File: src/rtl/dma_engine_if.sv
// rtl/dma_engine_if.sv - shared CPU/memory bus seen by the DMA engine
interface dma_engine_if;
    logic [31:0] Adress;
    logic        read;
    logic        write;
    logic        MTM;
    logic [31:0] Data;
    logic        DAR;
    logic        DR;
    logic        INT;
    logic [31:0] dma_Adress;
    logic        dma_read;
    logic        dma_write;
    logic [31:0] dma_Data;
    logic        bus_oe;
    logic        data_oe;

    // CPU / system side: drives the bus and grant, observes the DMA
    modport master (
        output Adress, read, write, MTM, Data, DAR,
        input  DR, INT, dma_Adress, dma_read, dma_write, dma_Data, bus_oe, data_oe
    );

    // DMA engine side
    modport slave (
        input  Adress, read, write, MTM, Data, DAR,
        output DR, INT, dma_Adress, dma_read, dma_write, dma_Data, bus_oe, data_oe
    );
endinterface

File: src/rtl/dma_engine.sv
// rtl/dma_engine.sv - programmable word-copy DMA (memory or fixed I/O source)
module dma_engine #(
    parameter logic [31:0] BASE_ADDR = 32'h0000_0000,
    parameter int unsigned ADDR_STEP = 4,
    parameter int          CNT_W     = 16
) (
    input  logic         clk,
    input  logic         reset,
    dma_engine_if.slave  bus
);
    typedef enum logic [3:0] {
        IDLE, LD_SRC, LD_DST, LD_CNT, REQ, RD, RD_WAIT, WR, FIN
    } state_t;

    localparam logic [31:0] STEP = 32'(ADDR_STEP);

    state_t             state;
    logic [31:0]        src;
    logic [31:0]        dst;
    logic [31:0]        data_buf;
    logic [CNT_W-1:0]   cnt;
    logic               mode;

    logic [CNT_W-1:0]   cnt_dec;
    logic [31:0]        src_next;

    // Next counter value and next read address at the end of a word
    always_comb begin
        cnt_dec  = cnt - CNT_W'(1);
        src_next = mode ? src + STEP : src;
    end

    // Sequencer; outputs are registered from the state being entered
    always_ff @(posedge clk or posedge reset) begin
        if (reset) begin
            state          <= IDLE;
            src            <= '0;
            dst            <= '0;
            data_buf       <= '0;
            cnt            <= '0;
            mode           <= 1'b0;
            bus.DR         <= 1'b0;
            bus.INT        <= 1'b0;
            bus.bus_oe     <= 1'b0;
            bus.data_oe    <= 1'b0;
            bus.dma_read   <= 1'b0;
            bus.dma_write  <= 1'b0;
            bus.dma_Adress <= '0;
            bus.dma_Data   <= '0;
        end else begin
            bus.INT <= 1'b0;
            case (state)
                IDLE: begin
                    if (bus.Adress == BASE_ADDR && !bus.read && !bus.write) begin
                        mode  <= bus.MTM;
                        state <= LD_SRC;
                    end
                end
                LD_SRC: begin
                    src   <= bus.Data;
                    state <= LD_DST;
                end
                LD_DST: begin
                    dst   <= bus.Data;
                    state <= LD_CNT;
                end
                LD_CNT: begin
                    cnt <= bus.Data[CNT_W-1:0];
                    if (bus.Data[CNT_W-1:0] == '0) begin
                        bus.INT <= 1'b1;
                        state   <= FIN;
                    end else begin
                        bus.DR <= 1'b1;
                        state  <= REQ;
                    end
                end
                REQ: begin
                    if (bus.DAR) begin
                        bus.bus_oe     <= 1'b1;
                        bus.dma_read   <= 1'b1;
                        bus.dma_Adress <= src;
                        state          <= RD;
                    end
                end
                RD: begin
                    state <= RD_WAIT;
                end
                RD_WAIT: begin
                    data_buf       <= bus.Data;
                    bus.dma_Data   <= bus.Data;
                    bus.dma_read   <= 1'b0;
                    bus.dma_write  <= 1'b1;
                    bus.data_oe    <= 1'b1;
                    bus.dma_Adress <= dst;
                    state          <= WR;
                end
                WR: begin
                    dst           <= dst + STEP;
                    src           <= src_next;
                    cnt           <= cnt_dec;
                    bus.dma_write <= 1'b0;
                    bus.data_oe   <= 1'b0;
                    if (cnt_dec == '0) begin
                        bus.INT        <= 1'b1;
                        bus.DR         <= 1'b0;
                        bus.bus_oe     <= 1'b0;
                        bus.dma_Adress <= '0;
                        state          <= FIN;
                    end else begin
                        bus.dma_read   <= 1'b1;
                        bus.dma_Adress <= src_next;
                        state          <= RD;
                    end
                end
                FIN: begin
                    state <= IDLE;
                end
                default: begin
                    state <= IDLE;
                end
            endcase
        end
    end
endmodule

File: src/flat_wrapper.sv
// flat-port wrapper written by rule: the top's interface ports become plain ports
module dma_engine_flat 
#(
    parameter logic [31:0] BASE_ADDR = 32'h0000_0000,
    parameter int unsigned ADDR_STEP = 4,
    parameter int          CNT_W     = 16
)
  (clk, reset, bus_Adress, bus_read, bus_write, bus_MTM, bus_Data, bus_DAR, bus_DR, bus_INT, bus_dma_Adress, bus_dma_read, bus_dma_write, bus_dma_Data, bus_bus_oe, bus_data_oe);
  dma_engine_if bus_i ();
  input  logic clk;
  input  logic reset;
  input wire logic [$bits(bus_i.Adress)-1:0] bus_Adress;
  input wire logic [$bits(bus_i.read)-1:0] bus_read;
  input wire logic [$bits(bus_i.write)-1:0] bus_write;
  input wire logic [$bits(bus_i.MTM)-1:0] bus_MTM;
  input wire logic [$bits(bus_i.Data)-1:0] bus_Data;
  input wire logic [$bits(bus_i.DAR)-1:0] bus_DAR;
  output wire logic [$bits(bus_i.DR)-1:0] bus_DR;
  output wire logic [$bits(bus_i.INT)-1:0] bus_INT;
  output wire logic [$bits(bus_i.dma_Adress)-1:0] bus_dma_Adress;
  output wire logic [$bits(bus_i.dma_read)-1:0] bus_dma_read;
  output wire logic [$bits(bus_i.dma_write)-1:0] bus_dma_write;
  output wire logic [$bits(bus_i.dma_Data)-1:0] bus_dma_Data;
  output wire logic [$bits(bus_i.bus_oe)-1:0] bus_bus_oe;
  output wire logic [$bits(bus_i.data_oe)-1:0] bus_data_oe;
  assign bus_i.Adress = bus_Adress;
  assign bus_i.read = bus_read;
  assign bus_i.write = bus_write;
  assign bus_i.MTM = bus_MTM;
  assign bus_i.Data = bus_Data;
  assign bus_i.DAR = bus_DAR;
  assign bus_DR = bus_i.DR;
  assign bus_INT = bus_i.INT;
  assign bus_dma_Adress = bus_i.dma_Adress;
  assign bus_dma_read = bus_i.dma_read;
  assign bus_dma_write = bus_i.dma_write;
  assign bus_dma_Data = bus_i.dma_Data;
  assign bus_bus_oe = bus_i.bus_oe;
  assign bus_data_oe = bus_i.data_oe;
  dma_engine #(.BASE_ADDR(BASE_ADDR), .ADDR_STEP(ADDR_STEP), .CNT_W(CNT_W)) u_core (.clk(clk), .reset(reset), .bus(bus_i));
endmodule
File: config.mk
export PLATFORM = asap7
export DESIGN_NAME = dma_engine_flat
export DESIGN_NICKNAME = d
export VERILOG_FILES = /design/src/rtl/dma_engine_if.sv /design/src/rtl/dma_engine.sv /design/src/flat_wrapper.sv
export SDC_FILE = /design/constraint.sdc
export NUM_CORES = 1
export LEC_CHECK = 0
export BUFFER_PORTS_ARGS = -buffer_cell BUFx2_ASAP7_75t_R
export CORE_MARGIN = 1
export CORE_UTILIZATION = 35
export CORNER = BC
export CTS_BUF_LIST = BUFx4_ASAP7_75t_R
export DETAILED_ROUTE_END_ITERATION = 8
export SYNTH_ARGS = -nofsm -noshare
export SYNTH_HDL_FRONTEND = slang
export SYNTH_SLANG_ARGS = --single-unit
File: constraint.sdc
# times in ps, capacitances in fF
create_clock -name clk -period 341 [get_ports clk]
set_input_delay 34.1 -clock clk [delete_from_list [all_inputs] [get_ports clk]]
set_output_delay 34.1 -clock clk [all_outputs]
set_load 5 [all_outputs]
==> results.txt, run 1 <==
Ports = 140
Crit-path slowest cell = DFFASRHQNx1
DIE HEIGHT = 22.0 um
Min Clock Period, post-route = 282 ps
WS Path Type = reg2reg
Hold Slack = 5.22 ps
CTS Buf Count = 17
Crit end category = flop
Starting density of the core = 0.355
FP Rows = 73
First-pass GRT wire length = 5660 um
Post-synthesis register bit count = 154
Leak = 94.5 nW
Pin count of the biggest net entering global routing = 64
Clock root buffer = BUFx4
Yosys top cell area share = 0.419
Worst R2R Start = u_core.dst[2]
DRT Wirelength = 3770 um
Via density = 7.83
Worst slew margin = 0.455
Grt ovf = 0
Syn. warnings = 1
Worst Hold End = u_core.bus.dma_Data[17]
Top Family by Delay on Critical Path = simple AND/OR/NAND/NOR gates
PwrDens = 8620 nW/um^2
Highest metal used = M5
Status = finished clean
Post-CTS setup buffers = 0
Fmax = 3550 MHz
CP arrival = 325 ps
Clock latency on the worst-skew pair = 58 ps
Hold Fails Final Rpt = 0
M3 wire length = 1760 um
TritonCTS clock tree = built
Synth Instances = 1029
FF+latch area = 58.4 um^2
Clock Sinks = 154
Post-CTS sizing = 0
Ant diodes = 0
Vias in the first global route = 9936
DIE AREA = 482 um^2
Distinct cells, synth = 39
Top cell by count, worst path = OR4x1
Nets = 1387
Final worst-path cycle share = 0.826
Max Slew Vio Count = 0
DRT Pass-1 Iters = 4
Maxcap violations = 0
Critical-path cell list = OR5x1, OR4x1, OR4x1, OR4x1, AND3x1, NOR2x1
Skew final = 4.14 ps
Share of layout cells above drive strength 1 = 0.309
Post-DP HPWL = 2640 um
R2r endpoint = u_core.dst[28]
Setup_tns = 0 ps
Post-synth ARST share = 1.00
Worst vdd ir = 3190 uV
Post-Route Utilization = 0.414
CTS max path bufs = 2
Placer Congestion = 0.572
Remaining antenna violation count = 0
FILL cells = 1997
Worst slew pin tran = 174 ps
Top cells by area, synth = DFFASRHQNx1 (42%), AO21x1 (9.4%), OA21x2 (4.5%), INVx1 (4.3%), BUFx2 (3.9%)
Post-synth top flop = DFFASRHQNx1
Synthesized area = 139 um^2
Seq/Total Area, Yosys = 0.419
Wl on M2 = 1490 um
Fin cells = 1475
Startpoint Class = flop
GRT Total Usage = 0.0935
HP Start = bus_Data[17]
Worst EP required = 384 ps
Critical path's largest stage delay = 63 ps
RSZ-0062 raised after global routing = false
Syn_area_per_cell = 0.135 um^2
Core region area = 393 um^2
M4 wire length = 398 um
CP bufs+invs = 0
Multi-input logic area = 68.5 um^2
Reg2Reg Depth = 6
Htree depth = 4
IO buf count = 139
Endpoints failing setup = 0
DR iter-0 viols = 262
CP max FO = 15
Most repeated cell in the gate-level netlist after synthesis = DFFASRHQNx1
Design area = 162 um^2
Flop-to-flop setup slack = 59 ps
Hold path cells = 3
Synth cell count leaders = DFFASRHQNx1 (154), AO21x1 (149), INVx1 (138)
Cell taking the most area after synthesis = DFFASRHQNx1
Placed cell count = 1409
# DRC = 0
Via count = 11551
Routed len/inst = 2.56 um
Hold crit path type = in2reg
DIE WIDTH = 22.0 um
Dpl cell area = 157 um^2
Layout area overhead = 16.6%
Clk slew on worst S/H paths = 19 ps
[cell families after synthesis]
logic type	synth area share
other	0.000314
AOI/OAI and AO/OA	0.299
and+or+nand+nor	0.168
buffers and inverters	0.0895
xor gates and xnor gates	0.0242
DFF	0.419
[cell type report]
type | count | area share
Clock buffer | 19 | 0.0119
Clock inverter | 12 | 0.00700
Timing Repair Buffer | 200 | 0.0950
Multi-Input combinational cell | 652 | 0.422
Tie cell | 154 | 0.0415
Tap cell | 146 | 0.0262
Inverter | 138 | 0.0373
Sequential cell | 154 | 0.359
[flip-flops by register name (all words and copies together) (netlist names)]
| register | cells |
|---|---|
| u_core.state | 4 |
| u_core.cnt | 16 |
| u_core.dst | 32 |
| u_core.bus.INT | 1 |
| u_core.bus.DR | 1 |
| u_core.bus.bus_oe | 1 |
| u_core.bus.dma_Adress | 32 |
| u_core.mode | 1 |
| u_core.bus.dma_Data | 32 |
| u_core.src | 32 |
| u_core.bus.dma_read | 1 |
| u_core.bus.dma_write | 1 |
[how the worst max path moves through the flow]
stage | startpoint | to | slack [ps] | cells after the start
final | u_core.dst[2] | u_core.dst[28] | 59 | 6
after detailed placement | u_core.state[1] | u_core.src[25] | 68 | 6
after CTS | u_core.src[3] | u_core.bus.dma_Adress[30] | 64 | 6
after global placement | u_core.state[1] | u_core.src[25] | 70 | 6
after global routing | u_core.state[1] | u_core.src[25] | 52 | 6
after floorplan | reset | u_core.bus.DR | 18 | 1
[stage by stage]
step | power (mW) | setup slack [ps]
detailed placement | 0.991 | 67.9
CTS | 1.40 | 64.0
global route | 1.45 | 52.2
global placement | 0.987 | 70.3
floorplan | 0.933 | 18.2
finish | 1.40 | 59.5
[report_power, final]
group          internal, mW  switching, mW
Combinational         0.149          0.126
Clock                 0.151          0.260
Sequential            0.586          0.130
Total                 0.885          0.515
[cell usage in the layout, fill, tap and decap left out, types with 2 or more instances in the layout]
cell         netlist  layout
BUFx2             75     174
DFFASRHQNx1      154     154
TIEHIx1            1     154
AO21x1           149     149
INVx1            138     137
OA21x2            61      61
OR3x1             61      61
AOI21x1           43      43
OA211x2           37      37
OR4x1             32      31
NOR2x1            25      25
AND2x2            25      25
AO32x1            24      24
NAND2x1           22      22
OAI21x1           20      20
AND3x1            19      19
OR2x2             19      19
BUFx4              0      19
XNOR2x2           18      18
BUFx3              6      18
AND4x1            16      15
AOI22x1           13      13
OR5x1             13      13
OAI22x1           10      10
AO221x1           10      10
BUFx6f             3       8
AO22x1             7       7
INVx3              0       5
OA222x2            4       4
INVx2              0       4
AND5x1             3       3
XOR2x2             3       3
NAND3x1            3       3
NOR3x1             3       3
OA22x2             3       3
AND5x2             2       2
OA31x2             2       2
INVx5              0       2
[worst register-to-register path: cells and delay by family (launching register included)]
family	cells	stage delay [ps]
DFF	1	63
and+or+nand+nor	6	206
[routing by layer]
metal  vias to the layer above  GRT usage
M5                           0     0.0264
M7                           -          0
M6                           0          0
M4                         112     0.0208
M2                        6547      0.235
M1                        4081          -
M3                         811      0.177
[repair_timing]
action                     in CTS  in global routing
hold endpoints to repair       77                  1
hold buffers                   34                  1
setup endpoints to repair       0                  0
No activity file was read; power rests on OpenSTA's default activity.
==> run 2: changes to the inputs <==
==> constraint.sdc (replaced) <==
# times in ps, capacitances in fF
create_clock -name clk -period 262 [get_ports clk]
set_input_delay 26.2 -clock clk [delete_from_list [all_inputs] [get_ports clk]]
set_output_delay 26.2 -clock clk [all_outputs]
set_load 5 [all_outputs]
==> run 2 against run 1 <==
- register-to-register slack lost 53 ps
- non-clock buffer count grew 80
- sequential share of layout area decreased by 1.4 points
- cell count grew 5.5%
- flip-flop and latch count stayed put
- die area stayed put
- final area is 4.2% higher
- first-iteration DRC count increased by 22%
- largest cell class unchanged
- largest power group unchanged
==> results.txt, run 2 (synthesized netlist as in run 1, its figures left out) <==
Final worst-path cycle share = 0.975 (+0.149)
FP Rows = 73 (unchanged)
Nets = 1467 (+5.8%)
Via density = 7.59 (-3.0%)
Routed len/inst = 2.56 um (about the same)
CTS Buf Count = 17 (unchanged)
HP Start = bus_Data[7]
Commonest non-fill, non-tap cell in the layout = BUFx2
Ports = 140 (unchanged)
DRT Pass-1 Iters = 6 (+2)
Clock root buffer = BUFx4
DR iter-0 viols = 320 (+22%)
DIE WIDTH = 22.0 um (unchanged)
M4 wire length = 476 um (+20%)
Vias in the first global route = 10647 (+7.2%)
Flop-to-flop setup slack = 7 ps (-53 ps)
Final Power = 1.88 mW (+34%)
RSZ-0062 raised after global routing = true
Clock Sinks = 154 (unchanged)
Critical-path cell list = BUFx3, NAND3x1, OR5x1, OR5x1, OR5x1, BUFx4f, OR3x1, AO32x1
Maxcap violations = 0 (unchanged)
Hold crit path type = in2reg
Top cell by count, worst path = OR5x1
GRT Total Usage = 0.100 (+0.00655)
WS Path Type = reg2reg
DRT Wirelength = 3980 um (+5.6%)
Htree depth = 4 (unchanged)
Top Family by Delay on Critical Path = simple AND/OR/NAND/NOR gates
Worst EP required = 316 ps (-68 ps)
DIE AREA = 482 um^2 (unchanged)
Design area = 169 um^2 (+4.2%)
CP max FO = 10 (-5)
PwrDens = 11100 nW/um^2 (+29%)
CP bufs+invs = 2 (+2)
IO buf count = 139 (unchanged)
CP arrival = 309 ps (-15 ps)
Max Slew Vio Count = 0 (unchanged)
Crit-path slowest cell = DFFASRHQNx1
Remaining antenna violation count = 0 (unchanged)
# DRC = 0 (unchanged)
Starting density of the core = 0.355 (unchanged)
Ant diodes = 0 (unchanged)
Startpoint Class = flop
Post-DP HPWL = 2810 um (+6.5%)
Hold path cells = 4 (+1)
Grt ovf = 0 (unchanged)
Most frequent cells in the layout = BUFx2 (201), DFFASRHQNx1 (154), TIEHIx1 (154)
Share of layout cells above drive strength 1 = 0.349 (+0.0397)
Wl on M2 = 1530 um (+2.3%)
Placer Congestion = 0.599 (+4.7%)
CTS max path bufs = 2 (unchanged)
Crit end category = flop
Clk slew on worst S/H paths = 21 ps (about the same)
Critical path's largest stage delay = 55 ps (-8 ps)
R2r endpoint = u_core.bus.bus_oe
Worst Hold End = u_core.dst[7]
Core region area = 393 um^2 (unchanged)
Leak = 104 nW (+9.7%)
Endpoints failing setup = 0 (unchanged)
Worst slew pin tran = 107 ps (-67.8 ps)
M3 wire length = 1850 um (+5.2%)
Post-Route Utilization = 0.431 (+0.0174)
Worst R2R Start = u_core.cnt[2]
Pin count of the biggest net entering global routing = 49 (-23%)
Highest metal used = M5
Worst slew margin = 0.667 (+0.212)
Crit path depth = 8 (+2)
TritonCTS clock tree = built
Reg2Reg Depth = 8 (+2)
First-pass GRT wire length = 6010 um (+6.1%)
Dpl cell area = 162 um^2 (+3.1%)
Via count = 11814 (+2.3%)
Hold Fails Final Rpt = 0 (unchanged)
Worst vdd ir = 3880 uV (+22%)
Status = finished clean
DIE HEIGHT = 22.0 um (unchanged)
Fmax = 3910 MHz (+10%)
FILL cells = 2056 (+3.0%)
Clock latency on the worst-skew pair = 59 ps (about the same)
Layout area overhead = 21.5%
Skew final = 4.76 ps (+0.619 ps)
Min Clock Period, post-route = 255 ps (-26.1 ps)
## run 2: cell types whose count changed in the layout (fill, tap and decap cells not counted), sizes merged
cell,previous run,this run
INV,149,151
CKINVDC,1,0
BUF,219,299
## run 2: worst max-delay path by stage
stage                             start                         to
after floorplan           u_core.src[3]  u_core.bus.dma_Adress[17]
after global placement    u_core.cnt[2]          u_core.bus.bus_oe
after detailed placement  u_core.cnt[2]  u_core.bus.dma_Adress[30]
after CTS                 u_core.cnt[2]  u_core.bus.dma_Adress[30]
after global routing      u_core.cnt[2]            u_core.state[2]
final                     u_core.cnt[2]          u_core.bus.bus_oe
## run 2: area by class of cell
type | count | area [um^2] | share of cell area
Multi-Input combinational cell | 652 | 68.5 | 0.405
Sequential cell | 154 | 58.4 | 0.345
Timing Repair Buffer | 280 | 22.4 | 0.132
Tie cell | 154 | 6.74 | 0.0398
Inverter | 138 | 6.07 | 0.0358
Tap cell | 146 | 4.26 | 0.0252
Clock buffer | 19 | 1.94 | 0.0115
Clock inverter | 13 | 0.977 | 0.00577
## run 2: per-layer routing
metal  up-vias  GRT usage
M2        6595      0.245
M7           -          0
M1        4242          -
M3         867      0.188
M5           0     0.0268
M6           0          0
M4         110     0.0313
## run 2: timing repair
action                                  in CTS  in global routing
setup buffers                                0                  2
resized for setup                            0                  1
hold buffers                                60                  2
endpoints found under the setup margin       0                  1
endpoints found under the hold margin      116                  2
## run 2: tightest hold or removal path: cells and delay by family
kind / cells / cell delay (ps)
buf+inv: 2 / 30
compound gates: 2 / 17
## run 2: report_power, final
| part | internal, mW | leakage (nW) | switching, mW | total (mW) |
|---|---|---|---|---|
| Combinational | 0.238 | 84.9 | 0.219 | 0.457 |
| Sequential | 0.761 | 16.7 | 0.126 | 0.887 |
| Clock | 0.197 | 2.11 | 0.337 | 0.534 |
## run 2: metrics by stage
stage,setup TNS [ps],hold WS [ps],worst slack (ps),cells
4_1_cts,0,0.241,6.28,1552
6_report,0,4.72,6.52,1556
2_1_floorplan,0,27.2,8.56,1182
3_5_place_dp,0,39.2,11.8,1460
5_1_grt,-1.70,0.186,-0.925,1556
3_3_place_gp,0,39.1,13.1,1460
==> run 3: changes to the inputs <==
--- a/config.mk
+++ b/config.mk
@@ -7,10 +7,11 @@
 export LEC_CHECK = 0
 export BUFFER_PORTS_ARGS = -buffer_cell BUFx2_ASAP7_75t_R
 export CORE_MARGIN = 1
-export CORE_UTILIZATION = 35
+export CORE_UTILIZATION = 60
 export CORNER = BC
 export CTS_BUF_LIST = BUFx4_ASAP7_75t_R
 export DETAILED_ROUTE_END_ITERATION = 8
+export PLACE_DENSITY = 0.84
 export SYNTH_ARGS = -nofsm -noshare
 export SYNTH_HDL_FRONTEND = slang
 export SYNTH_SLANG_ARGS = --single-unit
==> run 3 against run 2 <==
- via count increased by 0.46%
- clock-buffer cell count is 2 lower
- setup slack lost 1.0 ps
- critical path depth down 1
- clock power up 5.6%
- global-route usage up 4.2 points
- clock skew is essentially flat
- sequential share of layout area grew 0.33 points
- cell count fell by 3.0%
- combinational power grew 2%
- critical path type unchanged
- largest cell class unchanged
==> results.txt, run 3 (synthesized netlist as in run 1, its figures left out) <==
Most frequent cells in the layout = BUFx2 (199), DFFASRHQNx1 (154), TIEHIx1 (154)
Min Clock Period, post-route = 257 ps (+1.04 ps)
Via count = 11868 (+0.46%)
CTS max path bufs = 2 (unchanged)
DRT Wirelength = 3550 um (-11%)
CP max FO = 10 (unchanged)
Pin count of the biggest net entering global routing = 46 (-6.1%)
Maxcap violations = 0 (unchanged)
IO buf count = 139 (unchanged)
Skew final = 4.79 ps (+0.0308 ps)
Worst slew margin = 0.596 (-0.0706)
DRT Pass-1 Iters = 4 (-2)
Share of layout cells above drive strength 1 = 0.343 (-0.00559)
Leak = 102 nW (-1.3%)
Setup_tns = 0 ps (unchanged)
Routed len/inst = 2.35 um (-8.2%)
Placed cell count = 1416 (-3.0%)
First-pass GRT wire length = 5480 um (-8.8%)
FP Rows = 56 (-23%)
Via density = 7.86 (+3.5%)
Startpoint Class = flop
Commonest non-fill, non-tap cell in the layout = BUFx2
GRT Total Usage = 0.143 (+0.0425)
Ant diodes = 0 (unchanged)
Post-Route Utilization = 0.731 (+0.300)
DIE WIDTH = 17.2 um (-21%)
FF+latch area = 58.4 um^2 (unchanged)
Hold crit path type = in2reg
Starting density of the core = 0.607 (+0.253)
Clock Sinks = 154 (unchanged)
Grt ovf = 0 (unchanged)
Core region area = 229 um^2 (-42%)
Layout area overhead = 20.3%
# DRC = 0 (unchanged)
Crit end category = flop
Setup ws final = 5.49 ps (-1.04 ps)
CP arrival = 309 ps (about the same)
Clock root buffer = BUFx4
Post-CTS sizing = 0 (unchanged)
Clock latency on the worst-skew pair = 58 ps (about the same)
WS Path Type = reg2reg
PwrDens = 11400 nW/um^2 (+2.8%)
Max Slew Vio Count = 0 (unchanged)
DIE HEIGHT = 17.2 um (-21%)
Remaining antenna violation count = 0 (unchanged)
Worst EP required = 315 ps (about the same)
Post-DP HPWL = 2490 um (-12%)
Endpoints failing setup = 0 (unchanged)
DR iter-0 viols = 393 (+23%)
FILL cells = 1183 (-42%)
Hold Fails Final Rpt = 0 (unchanged)
CTS Buf Count = 17 (unchanged)
Hold Slack = 2.08 ps (-2.64 ps)
Dpl ws = 10.5 ps (-1.30 ps)
TritonCTS clock tree = built
Final worst-path cycle share = 0.979 (+0.00395)
Fmax = 3900 MHz (-0.40%)
Vias in the first global route = 10370 (-2.6%)
Worst vdd ir = 4900 uV (+26%)
Fin cells = 1510 (-3.0%)
Placer Congestion = 0.625 (+4.3%)
DIE AREA = 297 um^2 (-38%)
Htree depth = 4 (unchanged)
Ports = 140 (unchanged)
Status = finished clean
Worst slew pin tran = 129 ps (+22.6 ps)
Nets = 1455 (-0.82%)
RSZ-0062 raised after global routing = false
Clk slew on worst S/H paths = 21 ps (about the same)
Multi-input logic area = 68.5 um^2 (unchanged)
## run 3: final timing paths
kind	startpoint	cells after the start	slack, ps	endpoint
min reg2reg	u_core.bus.dma_Adress[12]	1	38	u_core.bus.dma_Adress[12]
max in group asynchronous	reset	5	168	u_core.bus.dma_Data[29]
max	u_core.cnt[6]	7	5	u_core.bus.bus_oe
min	bus_Data[9]	4	2	u_core.cnt[9]
min in group asynchronous	reset	4	5	u_core.bus.dma_Data[12]
max reg2reg	u_core.cnt[6]	7	5	u_core.bus.bus_oe
## run 3: stage by stage
| stage | power (mW) | instance area [um^2] |
|---|---|---|
| 2_1_floorplan | 1.21 | 146 |
| 3_3_place_gp | 1.33 | 160 |
| 3_5_place_dp | 1.34 | 160 |
| 4_1_cts | 1.90 | 167 |
| 5_1_grt | 1.96 | 168 |
| 6_report | 1.91 | 168 |
## run 3: layer usage
metal	up-vias	global-route usage	wire (um)
M4	137	0.0425	678
M5	2	0.0345	117
M2	6262	0.352	1080
M7	-	0	0
M1	4218	-	-
M3	1249	0.274	1670
M6	0	0	1
## run 3: what timing repair did
action,4_1_cts,5_1_grt
setup endpoints to repair,0,1
hold buffers,57,3
hold endpoints to repair,122,3
setup buffers,0,2
## run 3: final cells by class
cell class	instances	area share
Tap cell	112	0.0195
Timing Repair Buffer	268	0.126
Clock buffer	17	0.0103
Inverter	138	0.0362
Multi-Input combinational cell	652	0.409
Sequential cell	154	0.348
Tie cell	154	0.0402
Clock inverter	15	0.0108
## run 3: critical path, stage by stage, from the launching register on
cell and delay, ps:
DFFASRHQNx1 53, AND5x2 37, AND4x1 33, XNOR2x2 27
OR5x1 32, BUFx3 23, OR3x1 23, AO32x1 21
## run 3: power by group
part	leakage, nW	switching, mW	internal, mW
logic	83.4	0.225	0.241
clock network	2.35	0.368	0.195
registers	16.7	0.122	0.761
